===== src/rtl/dmem_arbiter.sv =====
// ============================================================================
// dmem_arbiter
// ----------------------------------------------------------------------------
// Two-port round-robin arbiter and sequencer in front of a single-port data
// memory. Port 0 is the core load/store unit, port 1 the debug/DMA master.
// One request is accepted at a time. It is driven onto the memory for exactly
// one cycle, and the result is returned to the owning port as a one-cycle
// pulse. Sequence: IDLE (handshake) -> ACCESS (memory cycle) -> RESP (pulse).
//
// Optional feature macro: DMEM_ARB_LOCK_EN
//   When defined, port 0 may lock out port 1. The lock is sampled from
//   req0_lock at each port-0 handshake. When undefined, req0_lock is ignored.
//
// Ports
//   clk          rising-edge clock
//   reset        asynchronous active-low reset
//   reqN_valid   port N request valid                  (N = 0,1)
//   reqN_ready   port N accepted this cycle (IDLE only, winner only)
//   reqN_we      1 = write, 0 = read
//   reqN_addr    word address
//   reqN_wdata   write data
//   rspN_valid   one-cycle response pulse to port N
//   rsp_rdata    read data, qualified by rspN_valid
//   rsp_err      address out of range, qualified by rspN_valid
//   req0_lock    port 0 lock request (lock build only)
//   mem_wr_en    memory write enable (ACCESS only)
//   mem_rd_en    memory read enable (ACCESS only)
//   mem_addr     memory address
//   mem_wdata    memory write data
//   mem_rdata    memory read data, combinational from mem_addr
// ============================================================================
module dmem_arbiter #(
    parameter int unsigned ADDR_W = 32,
    parameter int unsigned DATA_W = 32,
    parameter int unsigned DEPTH  = 32
) (
    input  logic              clk,
    input  logic              reset,
    input  logic              req0_valid,
    output logic              req0_ready,
    input  logic              req0_we,
    input  logic [ADDR_W-1:0] req0_addr,
    input  logic [DATA_W-1:0] req0_wdata,
    output logic              rsp0_valid,
    input  logic              req1_valid,
    output logic              req1_ready,
    input  logic              req1_we,
    input  logic [ADDR_W-1:0] req1_addr,
    input  logic [DATA_W-1:0] req1_wdata,
    output logic              rsp1_valid,
    output logic [DATA_W-1:0] rsp_rdata,
    output logic              rsp_err,
    input  logic              req0_lock,
    output logic              mem_wr_en,
    output logic              mem_rd_en,
    output logic [ADDR_W-1:0] mem_addr,
    output logic [DATA_W-1:0] mem_wdata,
    input  logic [DATA_W-1:0] mem_rdata
);

    typedef enum logic [1:0] {
        ST_IDLE   = 2'd0,
        ST_ACCESS = 2'd1,
        ST_RESP   = 2'd2
    } state_t;

    state_t              state_r;
    state_t              state_s;

    logic                grant0_s;
    logic                grant1_s;
    logic                req1_eff_s;

    logic                sel_we_s;
    logic [ADDR_W-1:0]   sel_addr_s;
    logic [DATA_W-1:0]   sel_wdata_s;

    logic                owner_r;
    logic                last_grant_r;
    logic [ADDR_W-1:0]   addr_r;
    logic [DATA_W-1:0]   wdata_r;
    logic                mem_wr_en_r;
    logic                mem_rd_en_r;
    logic                rsp0_valid_r;
    logic                rsp1_valid_r;
    logic [DATA_W-1:0]   rsp_rdata_r;
    logic                rsp_err_r;

    // Word address falls inside the memory.
    function automatic logic in_range(input logic [ADDR_W-1:0] a);
        return (a < ADDR_W'(DEPTH));
    endfunction

`ifdef DMEM_ARB_LOCK_EN
    logic                lock_r;

    // Port 1 is invisible to the arbiter while port 0 holds the lock.
    assign req1_eff_s = req1_valid & ~lock_r;
`else
    logic                unused_lock_s;

    // Lock input has no effect in this build.
    assign unused_lock_s = req0_lock;
    assign req1_eff_s    = req1_valid;
`endif

    // Winner selection: a tie goes to the port that did not win last time.
    always_comb begin
        grant0_s = 1'b0;
        grant1_s = 1'b0;
        if (state_r == ST_IDLE) begin
            if (req0_valid && req1_eff_s) begin
                if (last_grant_r) begin
                    grant0_s = 1'b1;
                end else begin
                    grant1_s = 1'b1;
                end
            end else if (req0_valid) begin
                grant0_s = 1'b1;
            end else if (req1_eff_s) begin
                grant1_s = 1'b1;
            end else begin
                grant0_s = 1'b0;
                grant1_s = 1'b0;
            end
        end else begin
            grant0_s = 1'b0;
            grant1_s = 1'b0;
        end
    end

    // Ready is held low while reset is asserted so no output leaks during reset.
    assign req0_ready = grant0_s & reset;
    assign req1_ready = grant1_s & reset;

    // Request fields of the winning port.
    always_comb begin
        sel_we_s    = 1'b0;
        sel_addr_s  = {ADDR_W{1'b0}};
        sel_wdata_s = {DATA_W{1'b0}};
        if (grant1_s) begin
            sel_we_s    = req1_we;
            sel_addr_s  = req1_addr;
            sel_wdata_s = req1_wdata;
        end else begin
            sel_we_s    = req0_we;
            sel_addr_s  = req0_addr;
            sel_wdata_s = req0_wdata;
        end
    end

    // Next-state logic; a grant is only given to a valid port, so grant == handshake.
    always_comb begin
        state_s = state_r;
        case (state_r)
            ST_IDLE: begin
                if (grant0_s || grant1_s) begin
                    state_s = ST_ACCESS;
                end else begin
                    state_s = ST_IDLE;
                end
            end
            ST_ACCESS: state_s = ST_RESP;
            ST_RESP:   state_s = ST_IDLE;
            default:   state_s = ST_IDLE;
        endcase
    end

    // State register.
    always_ff @(posedge clk or negedge reset) begin
        if (!reset) begin
            state_r <= ST_IDLE;
        end else begin
            state_r <= state_s;
        end
    end

    // Transaction latch, memory strobes and response registers.
    // Memory enables are set on the handshake edge and cleared on the edge
    // that leaves ACCESS, so they are high for exactly the ACCESS cycle.
    always_ff @(posedge clk or negedge reset) begin
        if (!reset) begin
            owner_r      <= 1'b0;
            last_grant_r <= 1'b1;
            addr_r       <= {ADDR_W{1'b0}};
            wdata_r      <= {DATA_W{1'b0}};
            mem_wr_en_r  <= 1'b0;
            mem_rd_en_r  <= 1'b0;
            rsp0_valid_r <= 1'b0;
            rsp1_valid_r <= 1'b0;
            rsp_rdata_r  <= {DATA_W{1'b0}};
            rsp_err_r    <= 1'b0;
        end else begin
            case (state_r)
                ST_IDLE: begin
                    rsp0_valid_r <= 1'b0;
                    rsp1_valid_r <= 1'b0;
                    if (grant0_s || grant1_s) begin
                        owner_r      <= grant1_s;
                        last_grant_r <= grant1_s;
                        addr_r       <= sel_addr_s;
                        wdata_r      <= sel_wdata_s;
                        mem_wr_en_r  <= sel_we_s & in_range(sel_addr_s);
                        mem_rd_en_r  <= ~sel_we_s & in_range(sel_addr_s);
                    end else begin
                        mem_wr_en_r  <= 1'b0;
                        mem_rd_en_r  <= 1'b0;
                    end
                end
                ST_ACCESS: begin
                    mem_wr_en_r  <= 1'b0;
                    mem_rd_en_r  <= 1'b0;
                    // mem_rd_en_r is exactly "in-range read" for this transaction.
                    rsp_rdata_r  <= mem_rd_en_r ? mem_rdata : {DATA_W{1'b0}};
                    rsp_err_r    <= ~in_range(addr_r);
                    rsp0_valid_r <= ~owner_r;
                    rsp1_valid_r <= owner_r;
                end
                ST_RESP: begin
                    mem_wr_en_r  <= 1'b0;
                    mem_rd_en_r  <= 1'b0;
                    rsp0_valid_r <= 1'b0;
                    rsp1_valid_r <= 1'b0;
                end
                default: begin
                    mem_wr_en_r  <= 1'b0;
                    mem_rd_en_r  <= 1'b0;
                    rsp0_valid_r <= 1'b0;
                    rsp1_valid_r <= 1'b0;
                end
            endcase
        end
    end

`ifdef DMEM_ARB_LOCK_EN
    // Lock follows req0_lock at every port-0 handshake; port 1 cannot touch it.
    always_ff @(posedge clk or negedge reset) begin
        if (!reset) begin
            lock_r <= 1'b0;
        end else if (grant0_s) begin
            lock_r <= req0_lock;
        end else begin
            lock_r <= lock_r;
        end
    end
`endif

    assign mem_wr_en  = mem_wr_en_r;
    assign mem_rd_en  = mem_rd_en_r;
    assign mem_addr   = addr_r;
    assign mem_wdata  = wdata_r;
    assign rsp0_valid = rsp0_valid_r;
    assign rsp1_valid = rsp1_valid_r;
    assign rsp_rdata  = rsp_rdata_r;
    assign rsp_err    = rsp_err_r;

endmodule


===== config.mk =====
export PLATFORM = ihp-sg13g2
export DESIGN_NAME = dmem_arbiter
export DESIGN_NICKNAME = d
export VERILOG_FILES = /design/src/rtl/dmem_arbiter.sv
export SDC_FILE = /design/constraint.sdc
export NUM_CORES = 1
export LEC_CHECK = 0
export BUFFER_PORTS_ARGS = -buffer_cell sg13g2_buf_2
export CAP_MARGIN = 20
export CELL_PAD_IN_SITES_DETAIL_PLACEMENT = 1
export CELL_PAD_IN_SITES_GLOBAL_PLACEMENT = 1
export CORE_ASPECT_RATIO = 1.2
export CORE_MARGIN = 22
export CORE_UTILIZATION = 41
export CTS_BUF_LIST = sg13g2_buf_2 sg13g2_buf_4 sg13g2_buf_8
export DETAILED_ROUTE_END_ITERATION = 7
export PLACE_DENSITY = 0.94
export SLEW_MARGIN = 20
export SYNTH_ARGS = -nofsm -noshare
export SYNTH_HDL_FRONTEND = slang
export SYNTH_SLANG_ARGS = --single-unit

===== constraint.sdc =====
create_clock -name clk -period 3.4 [get_ports clk]
set_clock_uncertainty 0.2 [all_clocks]
set_input_delay 0.34 -clock clk [delete_from_list [all_inputs] [get_ports clk]]
set_output_delay 0.34 -clock clk [all_outputs]
set_load 0.005 [all_outputs]

* Word-level counts from Yosys, hierarchy flattened
Cells that the tools add are included.
** Storage, ports and cells
- Output and inout port bits :: 103
- Bits of input ports :: 167
- Word-level logic and storage cells :: 46
- Bits in registers :: 105
** Cells by class
- Equality and inequality tests :: 1
- Bitwise operators :: 7
- Reductions and logical operators :: 4
- Mux-type cells :: 21
- Magnitude comparators :: 2
** Operators by type and width (count)
- two-way mux 32 bit :: 3
- less-than comparator 32 x 6 -> 1 bit (second input constant) :: 2
- two-way mux 1 bit :: 17
- AND 1 bit :: 4
- case mux 2 bit (2 select lines) :: 1
- inverter 1 bit :: 3
- == test 2 x 1 -> 1 bit (second input constant) :: 1
- zero test 2 bit :: 1
- AND reduction 2 bit :: 1
- logical AND 1 bit :: 1
- logical OR 1 bit :: 1

* Depth between registers and ports, before layout
Gate-level depths: netlist of the first run.
- Depth after elaboration :: 9
- Depth in mapped cells :: 7
- Mapped depth without buffers :: 4

* Worst setup path after synthesis of the first run
OpenSTA, ideal clock, no wires.
- Path kind :: input -> output
- Start point :: input port req0_valid
- End point :: output port req1_ready
- Required time :: 2860 ps
- Arrival time :: 844 ps
- Slack :: 2016 ps
- Stages on the path :: 6
- Path buffers :: 3
- Cells stage by stage :: nand2b_1 > and3_1 > buf_8 > buf_8 > buf_8 > and2_1
** Between the ends
- Word-level cells in the longest chain between the ends :: 4
- Elaborated cells on any way between the ends :: 5
- Classes of those cells :: mux (3); bitwise (1); reduce/logical (1)
** Ends and longest elaborated chain
- from (decl) :: RTL line 39 : input logic req0_valid,
- two-way mux 1 bit / logical AND 1 bit (equally long branches) :: RTL line 118, 112
- two-way mux 1 bit (*) :: RTL line 112 : if (req0_valid && req1_eff_s) begin
- two-way mux 1 bit (*) :: RTL line 111 : if (state_r == ST_IDLE) begin
- AND 1 bit (*) :: RTL line 134 : assign req1_ready = grant1_s & reset;
- to (decl) :: RTL line 46 : output logic req1_ready,
Mark *: on every way between the ends. The rest lies on a longest branch, timed or not.

* Final worst setup path of the first run
- Start point :: register state_r[0]
- End point :: output port req1_ready
** Between the ends
- Word-level cells in the longest chain between the ends :: 3
** Ends and longest elaborated chain
- from (decl) :: RTL line 67 : state_t state_r;
- from (signal assigned) :: RTL line 174 : state_r <= state_s;
- zero test 2 bit :: RTL line 111
- two-way mux 1 bit :: RTL line 111
- AND 1 bit :: RTL line 134
No other way between the ends.

==> flow_summary.yaml, run 1 <==
critical_path:
  worstSetupPathType: "reg2out"
  cp-start-kind: "register"
  cp.buffers_inverters: 3
  crit_chain: "nor2_2, and3_1, buf_1, buf_1, and2_1, buf_2"
  cp.arrival_ns: 1.48
  slowest_delay_ns: 0.28
  crit_slowest_cell: "and3_1"
  crit_family: "simple AND/OR/NAND/NOR gates"
  cp_max_fo: 8
  required_ns: 2.86
  endpoint_kind: "primary output"
  cp_common_cell: "buf_1"
clock_tree:
  clk_latency_ns: 0.23
  cts_setup_buffers: 0
  tritoncts: "done"
  cts_resized: 0
  cts_root_buf: "buf_8"
  clkSinkCount: 105
  clock_path_buffers: 2
  htree_num_levels: 4
  postCtsHoldBufs: 0
  clkTransAtPathRegs_ns: 0.03
  numCtsBuffers: 17
detailed_routing:
  vias: 4516
  wl_per_cell_microns: 35.5
  drt_iter0_markers: 152
  drcViolationCount: 0
  drtPass1Iterations: 4
  vias_per_cell: 5.97
  wl_mm: 26.8
  ant_nets: 0
die:
  design.core.area_sq_um: 21500
  die_h_microns: 207
  n_tap_cell: 0
  rows: 42
  io_pins: 270
  die_area_sq_um: 37200
  die_w_microns: 180
  initial_core_util: 0.422
place:
  portBuffers: 268
  place_area_sq_um: 11400
  post-place-ws_ns: 1.37
  dp_hpwl_mm: 23.0
  gp_congestion: 0.624
finish:
  n_antenna_cell: 0
  post_route_cells_drive_above_1_share: 0.390
  final_cell_mix: "buf_2 (269), dfrbpq_1 (105), mux2_1 (80), inv_1 (64), o21ai_1 (56)"
  layout_commonest_cell: "buf_2"
  fin_area_sq_um: 11900
  syn_to_final_growth_pct: 30.9
  final_nets: 919
global_routing:
  grt_antenna_before_repair: 0
  grt_pass1_vias: 4785
  grt.total_usage: 0.0939
  grt_max_degree: 17
  grt-ovfl-total: 0
  grt_pass1_wl_mm: 37.9
status:
  violations: "fanout limit"
  outcome: "complete, but fails checks"
synth:
  synthCells: 441
  netlist_area_sq_um: 9070
  synthDistinctLibCells: 23
  syn_nets: 608
  avgSynthCellArea_sq_um: 20.6
  synth_warnings: 1
  ys_ff_latch: 105
  ys_seq_area_frac: 0.567
power_and_ir_drop:
  ir_drop_uv: 3450
  p_total_mw: 4.38
  p_leak_nw: 599
  pwr_density_cell_nw_per_um2: 369
min_path:
  hp-class: "reg2reg"
sta:
  fin_crit_ns: 2.02
  final_max_slew_viol_count: 0
  setup_viol: 0
  timing.fmax_mhz: 496
  max_slew_margin: 0.883
  drv_fanout: 1
  hold_viol: 0
  finalWorstSetupSlack_ns: 1.38
  grt_setup_unrepaired: "false"
  timing.final.crit_share: 0.593
  setup_tns_ns: 0
  worst_pin_slew_ns: 0.293
run:
  cap_viol_max_count: 0
[cell type report]
type	instances	area (sq um)
Timing Repair Buffer	322	2830
Inverter	57	310
Clock buffer	17	401
Multi-Input combinational cell	249	3150
Sequential cell	105	5140
Fill cell	1446	9620
Clock inverter	7	38.1
[final timing paths]
path	slack, ns	startpoint	cells past startpoint	endpoint
max in group asynchronous	1.93	reset	5	mem_wdata[10]
min	0.05	owner_r	1	rsp0_valid
min reg2reg	0.05	owner_r	1	rsp0_valid
max reg2reg	1.46	state_r[0]	8	mem_wdata[12]
max	1.38	state_r[0]	6	req1_ready
min in group asynchronous	0.13	reset	1	mem_addr[27]
[report_power, final]
group	internal, mW	switching [mW]	total [mW]
Clock	0.371	0.296	0.667
Sequential	2.25	0.163	2.41
Combinational	0.690	0.606	1.30
[per-layer routing]
metal | up-vias | global-route usage | wire length [microns]
Metal1 | 2263 | - | -
Metal2 | 2147 | 0.250 | 14900
Metal3 | 104 | 0.137 | 11100
Metal4 | 2 | 0.00207 | 749
Metal5 | - | 0 | 10
[logic make-up after synthesis]
group,synth area share
flops,0.567
mux,0.178
buf+inv,0.0854
simple gates,0.0870
compound gates,0.0827
[per-stage QoR]
| step | hold slack (ns) | util | instances |
|---|---|---|---|
| after global routing | 0.0655 | 0.552 | 757 |
| after CTS | 0.0484 | 0.552 | 757 |
| after floorplan | 0.0319 | - | 441 |
| final | 0.0495 | 0.552 | 757 |
| after detailed placement | 0.0462 | 0.532 | 733 |
| after global placement | 0.0397 | 0.532 | 733 |
[state kept, by name (all words and copies together), names as in the netlist]
register	cells
mem_rd_en	1
rsp_rdata	32
state_r	2
rsp1_valid	1
last_grant_r	1
owner_r	1
rsp_err	1
mem_wr_en	1
mem_wdata	32
rsp0_valid	1
mem_addr	32
[synthesized netlist by cell type]
| library cell | number | area [sq um] |
|---|---|---|
| dfrbpq_1 | 105 | 5140 |
| mux2_1 | 80 | 1450 |
| inv_1 | 57 | 310 |
| o21ai_1 | 56 | 508 |
| nand3_1 | 35 | 318 |
| a22oi_1 | 20 | 217 |
| nor4_1 | 20 | 218 |
| buf_2 | 11 | 99.8 |
| buf_1 | 8 | 58.1 |
| mux2_2 | 8 | 160 |
| buf_8 | 6 | 142 |
| nand2_1 | 6 | 43.5 |
| nand4_1 | 5 | 54.4 |
| nor2_1 | 4 | 29.0 |
| nor3_1 | 4 | 36.3 |
| and2_1 | 3 | 27.2 |
| buf_16 | 3 | 136 |
| a21o_1 | 2 | 25.4 |
| and3_1 | 2 | 25.4 |
| buf_4 | 2 | 29.0 |
| nand2b_1 | 2 | 18.1 |
| nor2_2 | 1 | 10.9 |
| or2_1 | 1 | 9.07 |
No activity file was read; power rests on OpenSTA's default activity.
==> inputs of run 2 (changes only) <==
--- a/config.mk
+++ b/config.mk
@@ -11,10 +11,10 @@
 export CELL_PAD_IN_SITES_GLOBAL_PLACEMENT = 1
 export CORE_ASPECT_RATIO = 1.2
 export CORE_MARGIN = 22
-export CORE_UTILIZATION = 41
+export CORE_UTILIZATION = 38
 export CTS_BUF_LIST = sg13g2_buf_2 sg13g2_buf_4 sg13g2_buf_8
 export DETAILED_ROUTE_END_ITERATION = 7
-export PLACE_DENSITY = 0.94
+export PLACE_DENSITY = 0.89
 export SLEW_MARGIN = 20
 export SYNTH_ARGS = -nofsm -noshare
 export SYNTH_HDL_FRONTEND = slang
==> constraint.sdc (replaced) <==
create_clock -name clk -period 1.9 [get_ports clk]
set_clock_uncertainty 0.2 [all_clocks]
set_input_delay 0.19 -clock clk [delete_from_list [all_inputs] [get_ports clk]]
set_output_delay 0.19 -clock clk [all_outputs]
set_load 0.005 [all_outputs]
==> flow_summary.yaml, run 2 (same netlist as run 1, synthesis figures left out) <==
status:
  outcome: "complete, but fails checks"
  violations: "fanout limit"
critical_path:
  endpoint_kind: "register"
  required_ns: 1.79
  cp_max_fo: 8
  cp.arrival_ns: 1.67
  reg2reg_slack_ns: 0.12
  cp-start-kind: "register"
  worstSetupPathType: "reg2reg"
detailed_routing:
  wl_metal2_mm: 16.9
  wl_metal4_mm: 1.31
  metal3WireLength_mm: 13.5
  ant_nets: 0
  drcViolationCount: 0
  wl_mm: 31.7
  vias_per_cell: 5.90
  vias: 4960
  drtPass1Iterations: 4
  drt_iter0_markers: 359
  wl_per_cell_microns: 37.7
clock_tree:
  clock_path_buffers: 2
  numCtsBuffers: 17
  cts_root_buf: "buf_8"
  clk_latency_ns: 0.23
  tritoncts: "done"
  clkTransAtPathRegs_ns: 0.03
  htree_num_levels: 4
  clkSinkCount: 105
  cts_setup_buffers: 0
sta:
  grt_setup_unrepaired: "false"
  drv_fanout: 1
  max_slew_margin: 0.891
  timing.final.crit_share: 0.936
  hold_viol: 0
  setup_viol: 0
  worst_pin_slew_ns: 0.273
  fin_crit_ns: 1.78
  setup_tns_ns: 0
  final_max_slew_viol_count: 0
  timing.fmax_mhz: 562
place:
  portBuffers: 268
  dp_hpwl_mm: 23.1
  gp_congestion: 0.632
  dpl.cell_count: 741
global_routing:
  grt_pass1_wl_mm: 45.4
  grt-ovfl-total: 0
  grt_max_degree: 17
  grt_antenna_before_repair: 0
  grt.total_usage: 0.107
  grt_pass1_vias: 5321
die:
  design.core.area_sq_um: 23400
  initial_core_util: 0.388
  die_w_microns: 185
  n_tap_cell: 0
  rows: 44
  die_h_microns: 213
  io_pins: 270
  die_area_sq_um: 39500
finish:
  layout_commonest_cell: "buf_2"
  n_antenna_cell: 0
  syn_to_final_growth_pct: 45.5
  final_nets: 1002
  final_cell_mix: "buf_2 (278), dfrbpq_1 (105), mux2_1 (80), dlygate4sd3_1 (75), inv_1 (64)"
  post_route_cells_drive_above_1_share: 0.364
  nFillCells: 1522
  final_cells: 840
run:
  cap_viol_max_count: 0
power_and_ir_drop:
  ir_drop_uv: 12200
  p_leak_nw: 655
  pwr_density_cell_nw_per_um2: 624
min_path:
  hp-class: "in2reg"
==> run 2: final timing paths <==
| kind | startpoint | endpoint | cells after the start |
|---|---|---|---|
| min | req1_valid | owner_r | 3 |
| max reg2reg | state_r[0] | mem_wdata[1] | 6 |
| max | state_r[0] | mem_wdata[1] | 6 |
| min in group asynchronous | reset | rsp_rdata[23] | 2 |
| max in group asynchronous | reset | rsp_rdata[8] | 4 |
| min reg2reg | owner_r | rsp0_valid | 1 |
==> run 2: layout make-up <==
cell class	count	area [sq um]	share of cell area
inverter	57	310	0.0235
sequential	105	5140	0.390
clock buffer	17	401	0.0304
multi-input combinational	249	3150	0.239
timing repair buffer	405	4160	0.315
clock inverter	7	38.1	0.00289
==> run 2: critical path, cell delays in order, from the launching register on <==
cell and delay [ns]:
dfrbpq_1 0.19, nor2_2 0.14, and3_1 0.29, buf_1 0.20, a22oi_1 0.11, dlygate4sd3_1 0.43
o21ai_1 0.07
==> run 2: timing repair <==
item | 4_1_cts | 5_1_grt
gates resized for setup | 0 | 3
hold buffers | 75 | 0
endpoints found under the hold margin | 55 | 0
endpoints found under the setup margin | 0 | 11
==> run 2: metrics by stage <==
step	utilization	worst slack [ns]	hold WS (ns)	total power, mW	cell area, sq um
2_1_floorplan	-	0.652	0.0319	5.73	9070
3_3_place_gp	0.493	0.407	0.0372	6.64	11500
3_5_place_dp	0.493	0.354	0.0444	6.78	11500
4_1_cts	0.564	0.0430	0.00305	8.20	13200
5_1_grt	0.564	0.0192	0.0196	8.63	13200
6_report	0.564	0.122	0.0129	8.23	13200
==> run 2: metal layers <==
metal,share of wire,up-vias,track usage
Metal3,0.43,156,0.157
Metal4,0.041,2,0.00515
Metal1,-,2431,-
Metal2,0.53,2371,0.279
Metal5,0.000095,-,0
==> run 2: power breakdown <==
group          total [mW]  internal (mW)  switching, mW
clock network        1.21          0.664          0.547
logic                2.67           1.49           1.18
registers            4.35           4.03          0.327
==> inputs of run 3 (changes only) <==
--- a/config.mk
+++ b/config.mk
@@ -5,16 +5,18 @@
 export SDC_FILE = /design/constraint.sdc
 export NUM_CORES = 1
 export LEC_CHECK = 0
+export ABC_AREA = 1
 export BUFFER_PORTS_ARGS = -buffer_cell sg13g2_buf_2
-export CAP_MARGIN = 20
+export CAP_MARGIN = 40
 export CELL_PAD_IN_SITES_DETAIL_PLACEMENT = 1
 export CELL_PAD_IN_SITES_GLOBAL_PLACEMENT = 1
 export CORE_ASPECT_RATIO = 1.2
 export CORE_MARGIN = 22
-export CORE_UTILIZATION = 38
+export CORE_UTILIZATION = 36
 export CTS_BUF_LIST = sg13g2_buf_2 sg13g2_buf_4 sg13g2_buf_8
 export DETAILED_ROUTE_END_ITERATION = 7
-export PLACE_DENSITY = 0.89
+export PLACE_DENSITY = 0.87
+export REMOVE_ABC_BUFFERS = 1
 export SLEW_MARGIN = 20
 export SYNTH_ARGS = -nofsm -noshare
 export SYNTH_HDL_FRONTEND = slang
==> flow_summary.yaml, run 3 <==
status:
  outcome: "complete, but fails checks"
  violations: "fanout limit"
synth:
  synth_top_cell_area_share: 0.563
  synth_top_area_cell: "dfrbpq_1"
  synth_warnings: 1
  yosys_most_used_dff: "dfrbpq_1"
  avgSynthCellArea_sq_um: 15.8
  synthCells: 577
  netlist_area_sq_um: 9130
  ys_ff_latch: 105
  ys_seq_area_frac: 0.563
  synthTopCellsByCount: "nand2_1 (125), dfrbpq_1 (105), o21ai_1 (76)"
  synth_area_leaders: "dfrbpq_1 (56%), nand2_1 (9.9%), o21ai_1 (7.6%)"
  synthDistinctLibCells: 25
  synthMostInstantiatedCell: "nand2_1"
sta:
  hold_slack_ns: 0.0125
  timing.final.crit_share: 0.960
  grt_setup_unrepaired: "true"
  fin_crit_ns: 1.82
  drv_fanout: 1
  setup_viol: 0
  hold_viol: 0
  max_slew_margin: 0.871
  worst_pin_slew_ns: 0.324
  timing.fmax_mhz: 548
  final_max_slew_viol_count: 0
die:
  n_tap_cell: 0
  design.core.area_sq_um: 24700
  rows: 45
  io_pins: 270
  die_area_sq_um: 41400
  die_w_microns: 189
  initial_core_util: 0.370
  die_h_microns: 218
place:
  dp_hpwl_mm: 24.5
  portBuffers: 268
  gp_congestion: 0.636
  place_area_sq_um: 11700
clock_tree:
  numCtsBuffers: 17
  cts_root_buf: "buf_8"
  clkSinkCount: 105
  clkTransAtPathRegs_ns: 0.04
  clk_latency_ns: 0.23
  clock_path_buffers: 2
  tritoncts: "done"
  htree_num_levels: 4
finish:
  final_cell_mix: "buf_2 (277), nand2_1 (125), dlygate4sd3_1 (105), dfrbpq_1 (105), o21ai_1 (76)"
  syn_to_final_growth_pct: 52.6
  final_nets: 1173
  n_antenna_cell: 0
  fin_area_sq_um: 13900
  multi_input_area_sq_um: 3260
  regArea_sq_um: 5140
  layout_commonest_cell: "buf_2"
  post_route_cells_drive_above_1_share: 0.306
  nFillCells: 1704
power_and_ir_drop:
  ir_drop_uv: 8530
  pwr_density_cell_nw_per_um2: 626
  p_total_mw: 8.73
  p_leak_nw: 670
critical_path:
  worstSetupPathType: "reg2reg"
  cp-start-kind: "register"
  crit_slowest_cell: "dlygate4sd3_1"
  required_ns: 1.82
  slowest_delay_ns: 0.40
  endpoint_kind: "register"
  cp_max_fo: 8
  cp.arrival_ns: 1.74
  crit_chain: "inv_2, nand2_2, nand3_1, buf_8, buf_2, buf_1, nor2_1, o21ai_1, dlygate4sd3_1"
detailed_routing:
  drcViolationCount: 0
  vias: 5701
  drtPass1Iterations: 4
  wl_mm: 34.8
  ant_nets: 0
  wl_per_cell_microns: 34.4
  drt_iter0_markers: 261
  vias_per_cell: 5.64
global_routing:
  grt_antenna_before_repair: 0
  grt_pass1_wl_mm: 50.3
  grt_pass1_vias: 6092
  grt.total_usage: 0.112
  grt_max_degree: 17
  grt-ovfl-total: 0
run:
  cap_viol_max_count: 0
min_path:
  hp-class: "in2reg"
## run 3: cell count changes after synthesis, moves of 17 or more
cell	before	now
nand3_1	35	62
mux2_1	80	12
a21oi_1	0	20
o21ai_1	56	76
nor2_1	4	34
buf_1	8	25
nand2_1	6	125
## run 3: path summary, 6_finish.rpt
kind                                   start            end  slack [ns]  cells past startpoint
worst min register to register       owner_r     rsp0_valid        0.05                      1
max in group asynchronous              reset  rsp_rdata[24]        0.53                      4
worst max register to register  last_grant_r  mem_wdata[29]        0.08                      9
min in group asynchronous              reset   mem_addr[21]        0.41                      2
worst max-delay path            last_grant_r  mem_wdata[29]        0.08                      9
worst min-delay path                 req1_we      mem_rd_en        0.01                      4
## run 3: layer usage
layer	wire, microns	global-route usage
Metal5	55	0
Metal4	1000	0.00345
Metal3	15500	0.176
Metal2	18200	0.280
## run 3: cell families (layout without fill, tap and decap cells)
family | Yosys count | after routing | share of synthesized area
AOI/OAI and AO/OA | 103 | 103 | 0.104
and+or+nand+nor | 258 | 258 | 0.230
DFF | 105 | 105 | 0.563
muxes | 12 | 12 | 0.0238
buffers and inverters | 99 | 533 | 0.0793
## run 3: cell type report
| type | instances | area share |
|---|---|---|
| flip-flops and latches | 105 | 0.369 |
| clock inverters | 7 | 0.00273 |
| clock buffers | 17 | 0.0288 |
| inverters | 61 | 0.0245 |
| repair buffers | 448 | 0.341 |
| multi-input cells | 373 | 0.234 |
## run 3: where the power goes
| group | switching [mW] | internal, mW | total [mW] |
|---|---|---|---|
| sequential | 0.314 | 4.01 | 4.33 |
| combinational | 1.56 | 1.60 | 3.16 |
| clock | 0.578 | 0.665 | 1.24 |
| total | 2.45 | 6.28 | 8.73 |
## run 3: stage by stage
stage | setup WS, ns | std cells | utilization | setup TNS, ns
6_report | 0.0765 | 1011 | 0.565 | 0
4_1_cts | 0.0113 | 1010 | 0.564 | 0
5_1_grt | -0.0336 | 1011 | 0.565 | -0.102
2_1_floorplan | -0.992 | 539 | - | -48.99
3_3_place_gp | 0.256 | 881 | 0.476 | 0
3_5_place_dp | 0.208 | 881 | 0.476 | 0
## run 3: timing repair
item	in CTS	in global routing
hold buffers	105	0
setup endpoints to repair	0	26
setup buffers	0	1
hold endpoints to repair	72	0
resized for setup	0	8
## run 3: critical path, delay by kind of cell, from the launching register on
kind / cells / cell delay [ns]
flops: 1 / 0.19
simple gates: 3 / 0.35
compound gates: 1 / 0.10
buf+inv: 5 / 0.86
